$ cat config.mk
export PLATFORM = ihp-sg13g2
export DESIGN_NAME = lsu_ctrl_flat
export DESIGN_NICKNAME = d
export VERILOG_FILES = /design/src/rtl/lsu_ctrl_if.sv /design/src/rtl/lsu_ctrl.sv /design/src/flat_wrapper.sv
export SDC_FILE = /design/constraint.sdc
export NUM_CORES = 1
export LEC_CHECK = 0
export BUFFER_PORTS_ARGS = -buffer_cell sg13g2_buf_2
export CORE_MARGIN = 24
export CORE_UTILIZATION = 40
export CTS_BUF_LIST = sg13g2_buf_4
export DETAILED_ROUTE_END_ITERATION = 7
export REMOVE_ABC_BUFFERS = 1
export SETUP_SLACK_MARGIN = 0.1
export SYNTH_ARGS = -nofsm -noshare
export SYNTH_HDL_FRONTEND = slang
export SYNTH_SLANG_ARGS = --single-unit
$ cat constraint.sdc
create_clock -name clk -period 1.5 [get_ports clk]
set_clock_uncertainty 0.05 [all_clocks]
set_input_delay 0.075 -clock clk [delete_from_list [all_inputs] [get_ports clk]]
set_output_delay 0.075 -clock clk [all_outputs]
set_load 0.01 [all_outputs]
$ cat src/rtl/lsu_ctrl_if.sv
// Bundles the CPU request/response channel and the data_mem word port of lsu_ctrl.
// slave = controller side, master = CPU/memory environment side.
interface lsu_ctrl_if #(
    parameter int ADDR_W = 11
);
    logic              req_valid;
    logic              req_ready;
    logic              req_we;
    logic [1:0]        req_size;
    logic              req_unsigned;
    logic [31:0]       req_addr;
    logic [31:0]       req_wdata;
    logic              resp_valid;
    logic [31:0]       resp_rdata;
    logic              misalign;
    logic              mem_write;
    logic              mem_read;
    logic [ADDR_W-1:0] mem_addr;
    logic [31:0]       mem_wdata;
    logic [31:0]       mem_rdata;

    modport slave (
        input  req_valid, req_we, req_size, req_unsigned, req_addr, req_wdata, mem_rdata,
        output req_ready, resp_valid, resp_rdata, misalign,
               mem_write, mem_read, mem_addr, mem_wdata
    );

    modport master (
        output req_valid, req_we, req_size, req_unsigned, req_addr, req_wdata, mem_rdata,
        input  req_ready, resp_valid, resp_rdata, misalign,
               mem_write, mem_read, mem_addr, mem_wdata
    );
endinterface

$ cat src/rtl/lsu_ctrl.sv
// Load/store controller: byte/half/word requests onto a single-word data_mem port.
// Define LSU_MISALIGN_TRAP_EN to trap misaligned half/word requests instead of aligning them.
module lsu_ctrl #(
    parameter int ADDR_W = 11
) (
    input logic       clk,
    input logic       rst_n,
    lsu_ctrl_if.slave bus
);

    typedef enum logic [2:0] {
        IDLE,
        READ,
        RMW_RD,
        RMW_WR,
        WRITE,
        RESP
    } state_t;

    state_t            state, next_state;
    logic              uns_q;
    logic [1:0]        size_q;
    logic [1:0]        off_q;
    logic [31:0]       wdata_q;
    logic [ADDR_W-1:0] addr_q;
    logic [31:0]       mem_wdata_q;
    logic [31:0]       rdata_q;
    logic              mis_q;
    logic              accept;
    logic              is_word;
    logic              bad_align;
    logic              unused_addr_bits;

    assign accept           = bus.req_valid && (state == IDLE);
    assign is_word          = bus.req_size[1];
    assign unused_addr_bits = ^bus.req_addr[31:ADDR_W+2];

`ifdef LSU_MISALIGN_TRAP_EN
    assign bad_align = is_word ? (bus.req_addr[1:0] != 2'b00)
                               : (bus.req_size[0] && bus.req_addr[0]);
`else
    assign bad_align = 1'b0;
`endif

    // Lane selection ignores addr[0] for halves, so non-trapping alignment is implicit here.
    function automatic logic [31:0] merge_word(input logic [31:0] old, input logic [1:0] off,
                                               input logic [1:0] size, input logic [31:0] wd);
        logic [31:0] w;
        w = old;
        if (size == 2'b00)
            w[{off, 3'b000} +: 8] = wd[7:0];
        else
            w[{off[1], 4'b0000} +: 16] = wd[15:0];
        return w;
    endfunction

    function automatic logic [31:0] extract(input logic [31:0] word, input logic [1:0] off,
                                            input logic [1:0] size, input logic uns);
        logic [7:0]  b;
        logic [15:0] h;
        logic [31:0] r;
        b = word[{off, 3'b000} +: 8];
        h = word[{off[1], 4'b0000} +: 16];
        case (size)
            2'b00:   r = uns ? {24'h0, b} : {{24{b[7]}}, b};
            2'b01:   r = uns ? {16'h0, h} : {{16{h[15]}}, h};
            default: r = word;
        endcase
        return r;
    endfunction

    always_ff @(posedge clk) begin
        if (!rst_n) begin
            state       <= IDLE;
            uns_q       <= 1'b0;
            size_q      <= '0;
            off_q       <= '0;
            wdata_q     <= '0;
            addr_q      <= '0;
            mem_wdata_q <= '0;
            rdata_q     <= '0;
            mis_q       <= 1'b0;
        end else begin
            state <= next_state;
            if (accept) begin
                uns_q   <= bus.req_unsigned;
                size_q  <= bus.req_size;
                off_q   <= bus.req_addr[1:0];
                wdata_q <= bus.req_wdata;
                addr_q  <= bus.req_addr[ADDR_W+1:2];
                mis_q   <= bad_align;
                rdata_q <= '0;
                if (bus.req_we && is_word && !bad_align)
                    mem_wdata_q <= bus.req_wdata;
            end
            if (state == READ)
                rdata_q <= extract(bus.mem_rdata, off_q, size_q, uns_q);
            // The merge register doubles as the write-data register for the RMW_WR cycle.
            if (state == RMW_RD)
                mem_wdata_q <= merge_word(bus.mem_rdata, off_q, size_q, wdata_q);
            if (state == RESP)
                mis_q <= 1'b0;
        end
    end

    always_comb begin
        next_state    = state;
        bus.req_ready = 1'b0;
        bus.mem_read  = 1'b0;
        bus.mem_write = 1'b0;
        case (state)
            IDLE: begin
                bus.req_ready = 1'b1;
                if (bus.req_valid) begin
                    if (bad_align)        next_state = RESP;
                    else if (!bus.req_we) next_state = READ;
                    else if (is_word)     next_state = WRITE;
                    else                  next_state = RMW_RD;
                end
            end
            READ: begin
                bus.mem_read = rst_n;
                next_state   = RESP;
            end
            RMW_RD: begin
                bus.mem_read = rst_n;
                next_state   = RMW_WR;
            end
            RMW_WR: begin
                bus.mem_write = rst_n;
                next_state    = RESP;
            end
            WRITE: begin
                bus.mem_write = rst_n;
                next_state    = RESP;
            end
            RESP:    next_state = IDLE;
            default: next_state = IDLE;
        endcase
    end

    assign bus.resp_valid = (state == RESP);
    assign bus.resp_rdata = rdata_q;
    assign bus.misalign   = mis_q;
    assign bus.mem_addr   = addr_q;
    assign bus.mem_wdata  = mem_wdata_q;

endmodule
$ cat src/flat_wrapper.sv
// flat-port wrapper written by rule: the top's interface ports become plain ports
module lsu_ctrl_flat 
#(
    parameter int ADDR_W = 11
)
  (clk, rst_n, bus_req_valid, bus_req_we, bus_req_size, bus_req_unsigned, bus_req_addr, bus_req_wdata, bus_mem_rdata, bus_req_ready, bus_resp_valid, bus_resp_rdata, bus_misalign, bus_mem_write, bus_mem_read, bus_mem_addr, bus_mem_wdata);
  lsu_ctrl_if #(.ADDR_W(ADDR_W)) bus_i ();
  input logic clk;
  input logic rst_n;
  input wire logic [$bits(bus_i.req_valid)-1:0] bus_req_valid;
  input wire logic [$bits(bus_i.req_we)-1:0] bus_req_we;
  input wire logic [$bits(bus_i.req_size)-1:0] bus_req_size;
  input wire logic [$bits(bus_i.req_unsigned)-1:0] bus_req_unsigned;
  input wire logic [$bits(bus_i.req_addr)-1:0] bus_req_addr;
  input wire logic [$bits(bus_i.req_wdata)-1:0] bus_req_wdata;
  input wire logic [$bits(bus_i.mem_rdata)-1:0] bus_mem_rdata;
  output wire logic [$bits(bus_i.req_ready)-1:0] bus_req_ready;
  output wire logic [$bits(bus_i.resp_valid)-1:0] bus_resp_valid;
  output wire logic [$bits(bus_i.resp_rdata)-1:0] bus_resp_rdata;
  output wire logic [$bits(bus_i.misalign)-1:0] bus_misalign;
  output wire logic [$bits(bus_i.mem_write)-1:0] bus_mem_write;
  output wire logic [$bits(bus_i.mem_read)-1:0] bus_mem_read;
  output wire logic [$bits(bus_i.mem_addr)-1:0] bus_mem_addr;
  output wire logic [$bits(bus_i.mem_wdata)-1:0] bus_mem_wdata;
  assign bus_i.req_valid = bus_req_valid;
  assign bus_i.req_we = bus_req_we;
  assign bus_i.req_size = bus_req_size;
  assign bus_i.req_unsigned = bus_req_unsigned;
  assign bus_i.req_addr = bus_req_addr;
  assign bus_i.req_wdata = bus_req_wdata;
  assign bus_i.mem_rdata = bus_mem_rdata;
  assign bus_req_ready = bus_i.req_ready;
  assign bus_resp_valid = bus_i.resp_valid;
  assign bus_resp_rdata = bus_i.resp_rdata;
  assign bus_misalign = bus_i.misalign;
  assign bus_mem_write = bus_i.mem_write;
  assign bus_mem_read = bus_i.mem_read;
  assign bus_mem_addr = bus_i.mem_addr;
  assign bus_mem_wdata = bus_i.mem_wdata;
  lsu_ctrl #(.ADDR_W(ADDR_W)) u_core (.clk(clk), .rst_n(rst_n), .bus(bus_i));
endmodule
After elaboration in Yosys (flattened, before gate mapping) --
Cells that the tools add are included.
Word-level totals: flip-flop bits (word level) 99, bits of input ports 103, output and inout bits 80
Cells by class: add/sub/neg operators 2, equality and inequality tests 7, shifts and indexed selects 6, muxes and demuxes 18, reduce and logical (&&, ||, !) cells 11
Operator list (count):
- two-way mux 32 bit | 8
- bitwise mux 32 bit | 2
- one-hot mux 32 bit (2 select lines) | 1
- variable shift 16 x 7 -> 32 bit, first input constant | 1
- variable shift 8 x 7 -> 32 bit, first input constant | 1
- variable part select 16 x 7 -> 32 bit | 1
- variable part select 32 x 6 -> 16 bit | 1
- variable part select 32 x 6 -> 8 bit | 1
- variable part select 8 x 7 -> 32 bit | 1
- negation 5 -> 7 bit | 2
- two-way mux 3 bit | 3
- one-hot mux 3 bit (3 select lines) | 1
- equality test 3 x 2 -> 1 bit, second input constant | 2
- equality test 3 bit, second input constant | 2
- nonzero test 2 bit | 3
- OR reduction 2 bit | 2
- equality test 3 x 1 -> 1 bit, second input constant | 1
- logical NOT 3 bit | 1
- two-way mux 1 bit | 3
- OR reduction 3 bit | 1
- equality test 2 x 1 -> 1 bit, second input constant | 1
- logical AND 1 bit | 2
- logical NOT 2 bit | 1
- inequality test 2 bit, second input constant | 1
- AND reduction 2 bit | 1

Depth between registers and ports, before layout --
Gate-level depths: netlist (run 1).
word-level depth 5, depth in mapped cells 8, depth with buffers taken out 5

Worst setup path before layout (run 1) --
OpenSTA, ideal clock, no wires.
kind flip-flop to flip-flop, start reg u_core.state[1], end reg u_core.mem_wdata_q[12], in the netlist u_core.bus.mem_wdata[12], setup time 0.126 ns, arrival 0.986 ns, required time 1.324 ns, path slack 0.338 ns, stages on the path, launching flop included 9, path buffers 3, period minus slack after synthesis 1.162 ns, cells stage by stage dfrbpq_1 buf_16 nor3_2 and2_1 buf_8 buf_16 and2_1 a22oi_1 a21oi_1
On the way: word-level cells in the longest chain between the ends 4, elaborated cells between the ends (all ways) 7, classes of those cells 1 x eq/ne; 1 x mux; 5 x reduce/logical
RTL lines:
- start, declared | RTL line lsu_ctrl.sv:20 | state_t state, next_state;
- start signal, assigned | RTL line lsu_ctrl.sv:84 | state <= next_state;
- logical NOT 3 bit | RTL line lsu_ctrl.sv:34 | assign accept = bus.req_valid && (state == IDLE);
- logical AND 1 bit | RTL line lsu_ctrl.sv:34
- nonzero test 2 bit (no source line)
- AND reduction 2 bit (no source line)
- end signal, assigned | RTL line lsu_ctrl.sv:94 | mem_wdata_q <= bus.req_wdata;
- end signal, assigned | RTL line lsu_ctrl.sv:100 | mem_wdata_q <= merge_word(bus.mem_rdata, off_q, size_q, wdata_q);
- end, declared | RTL line lsu_ctrl.sv:26 | logic [31:0] mem_wdata_q;
Parallel ways exist; a longest one is shown, timed or not. A chain may end at the register's enable or synchronous reset.

Worst setup path after layout (run 1) --
start in bus_req_we, end reg u_core.mem_wdata_q[22], in the netlist u_core.bus.mem_wdata[22]
On the way: word-level cells in the longest chain between the ends 3
RTL lines:
- start, declared | RTL line flat_wrapper.sv:11 | input wire logic [$bits(bus_i.req_we)-1:0] bus_req_we;
- logical AND 1 bit | RTL line lsu_ctrl.sv:93 | if (bus.req_we && is_word && !bad_align)
- nonzero test 2 bit (no source line)
- AND reduction 2 bit (no source line)
Every way passes these cells.

==> results of run 1 <==
layout make-up:
type                       count  area [um^2]
fill                        1479        11300
clock inverter                13         70.8
tie                          100          726
clock buffer                  17          247
multi-input combinational    493         4870
timing repair buffer         327         3500
inverter                      13         70.8
sequential                    99         4850
placed cells by master, fill, tap and decap left out:
cell type             netlist  layout
sg13g2_a21oi_2              1       2
sg13g2_or3_1                1       1
sg13g2_nor2_1              40      39
sg13g2_nand3_1              2       2
sg13g2_dlygate4sd3_1        0      74
sg13g2_a22oi_1             33      33
sg13g2_nand2b_2             2       2
sg13g2_mux4_1               1       1
sg13g2_nand3b_1             9       9
sg13g2_buf_1               29      63
sg13g2_nand2b_1             8       8
sg13g2_and2_2               0       1
sg13g2_buf_4               11      24
sg13g2_and2_1              26      25
sg13g2_dfrbpq_1            99      98
sg13g2_nor3_1              10      10
sg13g2_dfrbpq_2             0       1
sg13g2_and3_1               2       2
sg13g2_buf_8                4       5
sg13g2_nor2_2               2       3
sg13g2_inv_1               13      26
sg13g2_nor3_2               1       1
sg13g2_tielo                1       1
sg13g2_o21ai_1             68      68
sg13g2_mux2_1              25      25
sg13g2_tiehi                1      99
sg13g2_a221oi_1            40      40
sg13g2_nand2_2              3       5
sg13g2_nor2b_1             18      18
sg13g2_buf_2               20     178
sg13g2_a21oi_1             81      80
sg13g2_or2_1                8       8
sg13g2_nand2_1            103     101
sg13g2_a21o_1               8       8
sg13g2_nand4_1              1       1
metrics by stage:
step                setup slack [ps]  total power, mW
finish                           113             6.42
global route                    58.6             6.72
CTS                              113             6.41
detailed placement               139             5.28
global placement                 187             5.26
floorplan                       -642             4.66
cell families after synthesis:
family,after synthesis,share of synthesized area [%]
AO/OA/AOI/OAI,231,22.9
AND/OR/NAND/NOR,236,18.6
buffers and inverters,79,7.67
multiplexers,26,4.67
flip-flops,99,46.1
other,2,0.138
sequential cells by signal, indices dropped and copies added (netlist names):
register / flops
u_core.uns_q: 1
u_core.wdata_q: 16
u_core.off_q: 2
u_core.state: 3
u_core.bus.mem_wdata: 32
u_core.size_q: 2
u_core.bus.resp_rdata: 32
u_core.bus.mem_addr: 11
per-layer routing:
| metal | track usage (%) | vias to the layer above | wire (um) |
|---|---|---|---|
| Metal1 | - | 3115 | - |
| Metal2 | 21.4 | 2806 | 15200 |
| Metal3 | 13.6 | 140 | 12700 |
| Metal4 | 0.236 | 0 | 989 |
| Metal5 | 0 | - | 0 |
power groups by stage:
| stage | Clock (mW) | Combinational, mW | Sequential (mW) |
|---|---|---|---|
| 2_1_floorplan | 0 | 0.624 | 4.04 |
| 3_3_place_gp | 0 | 1.25 | 4.01 |
| 3_5_place_dp | 0 | 1.26 | 4.02 |
| 4_1_cts | 1.07 | 1.38 | 3.96 |
| 5_1_grt | 1.17 | 1.57 | 3.98 |
| 6_report | 1.03 | 1.43 | 3.96 |
worst min path at each step:
| stage | endpoint | cells after the start |
|---|---|---|
| finish | u_core.bus.mem_wdata[13]$_SDFFE_PN0P_ | 5 |
| global route | u_core.bus.mem_wdata[4]$_SDFFE_PN0P_ | 4 |
| CTS | u_core.bus.resp_rdata[23]$_SDFFE_PN0P_ | 3 |
| detailed placement | u_core.bus.mem_addr[6]$_SDFFE_PN0P_ | 3 |
| global placement | u_core.bus.mem_addr[6]$_SDFFE_PN0P_ | 3 |
| floorplan | u_core.state[0]$_SDFFE_PN0P_ | 2 |
tightest hold or removal path, delay by kind of cell:
| kind | cells | cell delay, ps |
|---|---|---|
| AO/OA/AOI/OAI | 3 | 170 |
| buffers and inverters | 1 | 80 |
| AND/OR/NAND/NOR | 1 | 50 |
repair_timing:
action / CTS / global route
setup buffers: 0 / 7
resized for setup: 5 / 16
gates cloned: 0 / 0
endpoints found under the hold margin: 75 / 7
pin swaps: 0 / 5
setup endpoints to repair: 1 / 51
hold buffers: 67 / 7
==> results.rst, run 1 <==
.. list-table::
   :header-rows: 1

   * - Metric
     - Value
   * - Startpoint kind of the worst setup timing path
     - input pin
   * - Average via count per standard cell
     - roughly 5.7
   * - Total congestion overflow
     - 0
   * - HPWL after DPL
     - 22.9 mm
   * - Maximum buffer depth of the clock tree
     - 2
   * - Share of the clock period used by the worst path
     - approximately 92%
   * - Maximum number of pins on one net before global-route repair
     - 17
   * - Overall routing resource usage
     - 8.59%
   * - Most area-hungry cell type in the Yosys netlist
     - sg13g2_dfrbpq_1
   * - Clock tree from TritonCTS
     - built
   * - Max Cap Violations
     - 0
   * - Hold Worst Slack
     - 50.6 ps
   * - Clock net sink count
     - 99
   * - Final number of hold-violating endpoints
     - 0
   * - FF-to-FF End
     - u_core.bus.mem_wdata[22]$_SDFFE_PN0P_
   * - Time the final worst path needs with I/O delays and setup
     - ~1400 ps
   * - Clock Latency Late Sink
     - between 300 and 400 ps
   * - Switching power share of the total
     - 22.8%
   * - DRC violation count after routing
     - 0
   * - Cells taking the most area after synthesis
     - sg13g2_dfrbpq_1, sg13g2_nand2_1, sg13g2_a21oi_1, sg13g2_o21ai_1, sg13g2_a221oi_1
   * - Top cell type's share of synthesized area
     - about 46%
   * - Final antenna diode count
     - 0
   * - Instance count on the critical path
     - 8
   * - Gate family responsible for the most delay along the worst path
     - buffers and inverters
   * - Width of the die
     - 210 um
   * - Yosys cell types
     - 33
   * - Synth cell count leaders
     - sg13g2_nand2_1, sg13g2_dfrbpq_1, sg13g2_a21oi_1
   * - Worst reg2reg setup slack
     - 160 ps
   * - Most used standard cell by instance count after synthesis
     - sg13g2_nand2_1
   * - Final estimated routing congestion in global placement
     - 0.559
   * - Routed len/inst
     - 27.3 um
   * - Initial antenna violation count
     - 0
   * - Logic gate share of total power
     - 22.2%
   * - Biggest cell delay along the critical path
     - about 370 ps
   * - Number of search-and-repair iterations in the first detailed-routing pass
     - 5
   * - Pin slew with the least headroom to its limit
     - approximately 290 ps
   * - Reported leakage power
     - between 700 and 800 nW
   * - Placed cell count
     - 951
   * - Core footprint
     - 25,700 um^2
   * - CP Max Fanout
     - 8
   * - Termination of the worst setup path
     - u_core.bus.mem_wdata[22]$_SDFFE_PN0P_
   * - Clock transition at path regs
     - 50 ps
   * - Number of max-fanout violations in the final report
     - 1
   * - Clk network pwr share
     - 16.0%
   * - Status
     - complete, but fails checks
   * - Cell repeated most along the worst path
     - sg13g2_o21ai_1
   * - Max transition margin
     - between 80% and 90%
   * - Cell area after layout
     - 14,300 um^2
   * - Startpoint of the worst-slack reg-to-reg timing path
     - u_core.state[0]$_SDFFE_PN0P_
   * - Signed area change from the synthesized netlist to the final layout
     - 36.2%
   * - Crit path kind
     - input pin to flop
   * - Arrival time at the worst endpoint
     - between 1500 and 2000 ps
   * - Sequential fraction of the synthesis area
     - 46.1%
   * - Startpoint of the most critical setup path
     - bus_req_we
   * - Number of antenna-violating nets in the routed design
     - 0
   * - Num rows
     - 42
   * - Maximum clock frequency
     - ~0.7 GHz
   * - Count of pins on the block boundary
     - 183
   * - Net Switching
     - 1.46 mW
   * - Worst-case reg-to-reg path depth
     - 7
   * - Data required time of the critical path
     - 1630 ps
   * - Max Transition Viols Final
     - 0
   * - Per-instance average area after synthesis
     - 15.6 um^2
   * - CTS buffer count
     - 17
   * - Critical Path Sink Type
     - flop
   * - Final Instance Count excl. Fillers
     - 1,062
   * - Post-detailed-placement cell area
     - 12,700 um^2
   * - Int Pwr
     - 4.96 mW
   * - Die Footprint
     - 44,200 um^2
   * - Nets@finish
     - ~1,200
   * - Number of instances in the synthesized netlist
     - slightly below 700
   * - Failing checks
     - fanout limit
   * - Number of storage elements in the synthesis netlist
     - between 90 and 100
   * - Overall die height
     - about 210 um
   * - Drt initial violations
     - 335
   * - Worst hold-check path type
     - input pin to flop
   * - Peak VDD IR
     - around 0.0069 V
   * - End-of-flow core utilization
     - 55.8%
   * - Max H-tree Level
     - 4
   * - Slowest stage cell, crit path
     - sg13g2_dlygate4sd3_1
   * - Launch point of the worst hold path
     - bus_mem_rdata[13]
   * - Unrepaired setup endpoints after global routing
     - true
   * - Power share of the sequential group
     - between 60% and 70%
   * - Buf+Inv Stages, Crit Path
     - 3
   * - Via count of the first global-routing pass
     - 5,996
   * - Total number of yosys warnings
     - 1
   * - Total Negative Setup Slacks
     - 0 ps
   * - Power density of the placed cells
     - 448 nW/um^2
   * - Fraction of layout cells with a size suffix above 1
     - a little over a fifth
   * - Root Buffer
     - sg13g2_buf_4
   * - Total length of routed wires
     - 29.0 mm
   * - Initial core utilization
     - 41.0%
   * - Global-route wire length before repair
     - 42.8 mm
   * - Total setup violations reported at the end of the flow
     - 0
   * - Dominant synthesized flop cell
     - sg13g2_dfrbpq_1
   * - Count of input and output buffers
     - 162
   * - Area of the mapped netlist
     - 10,500 um^2
   * - Tap Count
     - 0
   * - Detailed-route via count
     - 6,061
   * - Worst-path cell chain
     - dlygate4sd3_1 -> buf_2 -> and3_1 -> o21ai_1 -> and2_1 -> buf_4 -> nand2_1 -> o21ai_1
Power figures use the tool's default switching activity.
==> inputs of run 2 (changes only) <==
PLACE_DENSITY_LB_ADDON = 0.25   (was default)
clock period = 1.25 ns   (was 1.5 ns; I/O delays follow)
==> results.rst, run 2 (synthesis results as in run 1) <==
.. list-table::
   :header-rows: 1

   * - Metric
     - Value
   * - Status
     - complete, but fails checks
   * - Failing checks
     - fanout limit
   * - Average via count per standard cell
     - about 5.5
   * - Global-route wire length before repair
     - 43.7 mm
   * - Pin slew with the least headroom to its limit
     - ~260 ps
   * - Hold path depth
     - 5
   * - HPWL after DPL
     - approximately 23 mm
   * - Total congestion overflow
     - 0
   * - Clock transition at path regs
     - 50 ps
   * - Fraction of layout cells with a size suffix above 1
     - 32.6%
   * - Count of pins on the block boundary
     - 183
   * - Maximum buffer depth of the clock tree
     - 2
   * - Total Negative Setup Slacks
     - 0 ps
   * - Total power draw
     - 8.25 mW
   * - Area occupied by multi-input gates
     - roughly 5200 um^2
   * - Peak VDD IR
     - about 0.0073 V
   * - Cell area after layout
     - 15,700 um^2
   * - Max Transition Viols Final
     - 0
   * - Signed area change from the synthesized netlist to the final layout
     - 49.4%
   * - Clock net sink count
     - 99
   * - FF-to-FF End
     - u_core.bus.mem_wdata[26]$_SDFFE_PN0P_
   * - Maximum number of pins on one net before global-route repair
     - 17
   * - Nets@finish
     - between 1,000 and 1,500
   * - Number of max-fanout violations in the final report
     - 1
   * - Tap Count
     - 0
   * - Final Instance Count excl. Fillers
     - 1,112
   * - Via count of the first global-routing pass
     - between 6,000 and 7,000
   * - Final estimated routing congestion in global placement
     - between 0.5 and 0.6
   * - End-of-flow core utilization
     - 61.2%
   * - Startpoint kind of the worst setup timing path
     - flop
   * - Clock tree from TritonCTS
     - built
   * - Max transition margin
     - 89.8%
   * - Worst hold-check path type
     - input pin to flop
   * - Max H-tree Level
     - 4
   * - Metal2 WL
     - around 17 mm
   * - Leading cell type in the layout, fill and taps excluded
     - sg13g2_buf_2
   * - Total length of routed wires
     - about 30 mm
   * - Worst-path cell chain
     - buf_2 -> nor3_2 -> buf_2 -> nand2_2 -> buf_8 -> buf_16 -> nand2b_1 -> o21ai_1 -> a221oi_1
   * - Unrepaired setup endpoints after global routing
     - true
   * - Maximum clock frequency
     - 0.838 GHz
   * - Post-detailed-placement cell area
     - between 10,000 and 15,000 um^2
   * - Data required time of the critical path
     - 1380 ps
   * - Initial core utilization
     - 41.0%
   * - Critical Path Sink Type
     - flop
   * - Core footprint
     - around 26,000 um^2
   * - Count of input and output buffers
     - 162
   * - Number of antenna-violating nets in the routed design
     - 0
   * - Time the final worst path needs with I/O delays and setup
     - 1190 ps
   * - Detailed-route via count
     - 6,068
   * - Reported leakage power
     - 737 nW
   * - Arrival time at the worst endpoint
     - 1320 ps
   * - Final number of hold-violating endpoints
     - 0
   * - Startpoint of the worst-slack reg-to-reg timing path
     - u_core.state[2]$_SDFFE_PN0P_
   * - Width of the die
     - 210 um
   * - Root Buffer
     - sg13g2_buf_4
   * - Metal4 routed wirelength
     - 878 um
   * - Biggest cell delay along the critical path
     - 210 ps
   * - Slowest stage cell, crit path
     - sg13g2_dfrbpq_2
   * - Total of fill cells in the finished design
     - about 1,400
   * - Num rows
     - 42
   * - Launch point of the worst hold path
     - bus_mem_rdata[9]
   * - Drt initial violations
     - 329
   * - Power density of the placed cells
     - about 520 nW/um^2
   * - Worst Hold Path EP
     - u_core.bus.mem_wdata[9]$_SDFFE_PN0P_
   * - Final antenna diode count
     - 0
   * - Worst-case reg-to-reg path depth
     - 9
   * - Number of search-and-repair iterations in the first detailed-routing pass
     - 4
   * - Routed len/inst
     - 27.4 um
   * - Overall routing resource usage
     - 8.74%
   * - Most used cells in the layout excluding fill and tap cells
     - sg13g2_buf_2, sg13g2_tiehi, sg13g2_dfrbpq_1
   * - Max Cap Violations
     - 0
   * - Total setup violations reported at the end of the flow
     - 0
   * - Initial antenna violation count
     - 0
   * - Worst reg2reg setup slack
     - 60 ps
   * - Overall die height
     - 210 um
   * - Metal3 wire length
     - 12.9 mm
   * - DRC violation count after routing
     - 0
   * - Share of the clock period used by the worst path
     - 95.4%
   * - Clock Latency Late Sink
     - 320 ps
   * - Die Footprint
     - about 44,000 um^2
   * - Crit path kind
     - flop to flop
   * - Storage cell area
     - slightly below 5000 um^2
   * - Cell repeated most along the worst path
     - sg13g2_buf_2
   * - Placed cell count
     - 966
   * - CTS buffer count
     - 17
   * - CP Max Fanout
     - 7
[run 2: cell count changes in the layout (fill, tap and decap cells not counted), moves of 11 or more]
cell	previous run	this run
sg13g2_a21oi_2	2	34
sg13g2_nand2_2	5	32
sg13g2_buf_8	5	30
sg13g2_and2_1	25	14
sg13g2_a21oi_1	80	48
sg13g2_and2_2	1	12
sg13g2_buf_2	178	194
sg13g2_nand2_1	101	74
[run 2: layout make-up]
class                      instances  area share [%]
sequential                        99            30.9
tie                              100            4.61
inverter                          13           0.473
clock buffer                      17            1.57
timing repair buffer             377            28.9
clock inverter                    13           0.450
multi-input combinational        493            33.1
[run 2: metal layers]
| metal | vias to the layer above | global-route usage (%) | part of all wire [%] |
|---|---|---|---|
| Metal3 | 134 | 13.6 | 42 |
| Metal5 | - | 0 | 0 |
| Metal2 | 2715 | 22.1 | 55 |
| Metal4 | 0 | 0.236 | 2.9 |
| Metal1 | 3219 | - | - |
[run 2: how the worst max path moves through the flow]
stage / startpoint / end / cells past startpoint
after floorplan: u_core.state[0]$_SDFFE_PN0P_ / u_core.bus.resp_rdata[0]$_SDFFE_PN0P_ / 3
after global routing: u_core.state[2]$_SDFFE_PN0P_ / u_core.bus.mem_wdata[14]$_SDFFE_PN0P_ / 7
after global placement: u_core.off_q[1]$_SDFFE_PN0P_ / u_core.bus.resp_rdata[13]$_SDFFE_PN0P_ / 7
after detailed placement: u_core.off_q[1]$_SDFFE_PN0P_ / u_core.bus.resp_rdata[26]$_SDFFE_PN0P_ / 6
final: u_core.state[2]$_SDFFE_PN0P_ / u_core.bus.mem_wdata[26]$_SDFFE_PN0P_ / 9
after CTS: u_core.state[1]$_SDFFE_PN0P_ / bus_mem_read / 6
[run 2: power by group]
group | internal [mW] | total (mW) | switching (mW)
combinational | 1.16 | 2.21 | 1.05
sequential | 4.62 | 4.77 | 0.144
clock | 0.529 | 1.28 | 0.748
[run 2: worst max-delay path: cells and delay by family (launching register included)]
family,cells,cell delay [ps]
flops,1,210
compound gates,2,210
simple gates,3,210
buf+inv,4,370
[run 2: repair_timing]
item / in CTS / in global routing
pin swaps: 10 / 71
hold endpoints to repair: 85 / 4
setup buffers: 15 / 28
hold buffers: 69 / 4
gates resized for setup: 35 / 167
setup endpoints to repair: 64 / 99
[run 2: through the flow]
step | hold slack (ps) | setup slack [ps]
global route | 0.817 | -14.6
floorplan | 94.2 | -892
CTS | 2.43 | 56.0
global placement | 183 | 57.1
finish | 16.9 | 57.1
detailed placement | 185 | 24.2
==> inputs of run 3 (changes only) <==
CORE_ASPECT_RATIO = 0.9   (was default)
==> results.rst, run 3 (synthesis results as in run 1) <==
.. list-table::
   :header-rows: 1

   * - Metric
     - Value
   * - Startpoint of the worst-slack reg-to-reg timing path
     - u_core.state[1]$_SDFFE_PN0P_
   * - Power density of the placed cells
     - 524 nW/um^2
   * - DRC violation count after routing
     - 0
   * - Total length of routed wires
     - 32.0 mm
   * - Overall routing resource usage
     - 9.32%
   * - Maximum buffer depth of the clock tree
     - 2
   * - Clock tree from TritonCTS
     - built
   * - Nets@finish
     - 1,219
   * - Total congestion overflow
     - 0
   * - Final estimated routing congestion in global placement
     - 0.574
   * - Initial antenna violation count
     - 0
   * - Critical Path Sink Type
     - flop
   * - Startpoint kind of the worst setup timing path
     - flop
   * - Most used cells in the layout excluding fill and tap cells
     - sg13g2_buf_2, sg13g2_tiehi, sg13g2_dfrbpq_1
   * - Final number of hold-violating endpoints
     - 0
   * - Number of search-and-repair iterations in the first detailed-routing pass
     - 4
   * - Detailed-route via count
     - 6,321
   * - Worst reg2reg setup slack
     - approximately 1.6 ps
   * - Signed area change from the synthesized netlist to the final layout
     - 50.6%
   * - Core footprint
     - 25,800 um^2
   * - Clock Latency Late Sink
     - roughly 320 ps
   * - Max Transition Viols Final
     - 0
   * - Initial core utilization
     - 40.7%
   * - Cell area after layout
     - 15,900 um^2
   * - Slowest stage cell, crit path
     - sg13g2_dfrbpq_2
   * - FF-to-FF End
     - u_core.bus.mem_wdata[5]$_SDFFE_PN0P_
   * - Crit path kind
     - flop to flop
   * - Clock transition at path regs
     - 60 ps
   * - Width of the die
     - 219 um
   * - Num rows
     - 40
   * - Worst Hold Path EP
     - u_core.bus.mem_wdata[10]$_SDFFE_PN0P_
   * - Pin slew with the least headroom to its limit
     - roughly 240 ps
   * - Drt initial violations
     - ~350
   * - Via count of the first global-routing pass
     - 6,441
   * - Status
     - complete, but fails checks
   * - Buf+Inv Stages, Crit Path
     - 2
   * - Count of pins on the block boundary
     - 183
   * - Die Footprint
     - 44,200 um^2
   * - Leading cell type in the layout, fill and taps excluded
     - sg13g2_buf_2
   * - Post-detailed-placement cell area
     - roughly 13,000 um^2
   * - Worst hold-check path type
     - input pin to flop
   * - Worst-case reg-to-reg path depth
     - 7
   * - Failing checks
     - fanout limit
   * - Reported leakage power
     - 741 nW
   * - Count of input and output buffers
     - 162
   * - Maximum clock frequency
     - between 0.8 and 0.9 GHz
   * - Maximum number of pins on one net before global-route repair
     - 17
   * - Peak VDD IR
     - between 0.01 and 0.015 V
   * - Total Negative Setup Slacks
     - 0 ps
   * - Gate family responsible for the most delay along the worst path
     - simple AND/OR/NAND/NOR gates
   * - Number of max-fanout violations in the final report
     - 1
   * - Root Buffer
     - sg13g2_buf_4
   * - Time the final worst path needs with I/O delays and setup
     - 1250 ps
   * - Overall die height
     - roughly 200 um
   * - CTS buffer count
     - 17
   * - Final antenna diode count
     - 0
   * - HPWL after DPL
     - 23.9 mm
   * - Tap Count
     - 0
   * - Data required time of the critical path
     - 1390 ps
   * - Fraction of layout cells with a size suffix above 1
     - a little under a third
   * - Unrepaired setup endpoints after global routing
     - true
   * - Total setup violations reported at the end of the flow
     - 0
   * - Worst-path cell chain
     - buf_2 -> nor3_2 -> and2_2 -> buf_8 -> and2_1 -> a22oi_1 -> a21oi_1
   * - Average via count per standard cell
     - 5.61
   * - Share of the clock period used by the worst path
     - 99.9%
   * - CP Max Fanout
     - 6
   * - Arrival time at the worst endpoint
     - 1390 ps
   * - Launch point of the worst hold path
     - bus_mem_rdata[10]
   * - Max Cap Violations
     - 0
   * - Biggest cell delay along the critical path
     - 220 ps
   * - Max transition margin
     - approximately 90%
   * - Max H-tree Level
     - 4
   * - Clock net sink count
     - about 100
   * - Number of antenna-violating nets in the routed design
     - 0
   * - Routed len/inst
     - 28.4 um
   * - Hold path depth
     - 5
   * - Global-route wire length before repair
     - 46.5 mm
## run 3: changes by cell type in the layout (fill, tap and decap cells not counted), moves of 2 or more
cell / change
sg13g2_buf_8: +8
sg13g2_a21oi_1: +10
sg13g2_nor2b_2: +2
sg13g2_nor2b_1: -2
sg13g2_buf_1: +8
sg13g2_nand2_1: +6
sg13g2_nor2_1: +3
sg13g2_nor2_2: -3
sg13g2_a21oi_2: -10
sg13g2_nand2_2: -6
sg13g2_and3_2: -2
sg13g2_and3_1: +2
## run 3: per-layer routing
layer	up-vias	global-route usage (%)	routed length, um
Metal1	3249	-	-
Metal4	0	0	1020
Metal5	-	0	0
Metal3	178	15.8	14600
Metal2	2894	22.1	16400
## run 3: worst register-to-register path: cells and delay by family, from the launching register on
kind	cells	stage delay (ps)
buffers and inverters	2	200
AO/OA/AOI/OAI	2	190
flip-flops	1	220
AND/OR/NAND/NOR	3	460
## run 3: worst max-delay path by stage
stage	startpoint	end	slack, ps	cells past startpoint
2_1_floorplan	u_core.state[0]$_SDFFE_PN0P_	u_core.bus.resp_rdata[0]$_SDFFE_PN0P_	-890	3
5_1_grt	u_core.state[1]$_SDFFE_PN0P_	u_core.bus.mem_wdata[5]$_SDFFE_PN0P_	-70	7
3_5_place_dp	u_core.state[0]$_SDFFE_PN0P_	u_core.wdata_q[0]$_SDFFE_PN0P_	20	6
6_report	u_core.state[1]$_SDFFE_PN0P_	u_core.bus.mem_wdata[5]$_SDFFE_PN0P_	2	7
3_3_place_gp	u_core.state[0]$_SDFFE_PN0P_	u_core.bus.mem_wdata[5]$_SDFFE_PN0P_	50	6
4_1_cts	u_core.state[0]$_SDFFE_PN0P_	bus_mem_read	80	6
## run 3: per-stage QoR
| stage | hold slack [ps] | std cells | utilization [%] | worst slack, ps | power [mW] |
|---|---|---|---|---|---|
| 4_1_cts | 1.85 | 1090 | 57.1 | 80.2 | 7.94 |
| 3_5_place_dp | 189 | 973 | 50.4 | 19.1 | 6.45 |
| 5_1_grt | 5.37 | 1127 | 61.3 | -74.6 | 8.65 |
| 2_1_floorplan | 94.2 | 705 | - | -892 | 5.60 |
| 6_report | 27.1 | 1127 | 61.3 | 1.60 | 8.30 |
| 3_3_place_gp | 183 | 973 | 50.4 | 52.5 | 6.43 |
## run 3: final cells by class
| type | count | area [um^2] |
|---|---|---|
| Tie cell | 100 | 726 |
| Timing Repair Buffer | 392 | 4760 |
| Clock inverter | 13 | 70.8 |
| Multi-Input combinational cell | 493 | 5120 |
| Fill cell | 1361 | 9990 |
| Clock buffer | 17 | 247 |
| Inverter | 13 | 72.6 |
| Sequential cell | 99 | 4860 |
## run 3: timing repair
item / in CTS / in global routing
endpoints found under the hold margin: 85 / 3
hold buffers: 71 / 3
resized for setup: 30 / 138
setup endpoints to repair: 78 / 96
pin swaps: 7 / 54
setup buffers: 16 / 34
## run 3: report_power, final
group          internal [mW]  total (mW)  switching (mW)
sequential              4.62        4.77           0.146
combinational           1.18        2.24            1.06
clock                  0.529        1.29           0.761
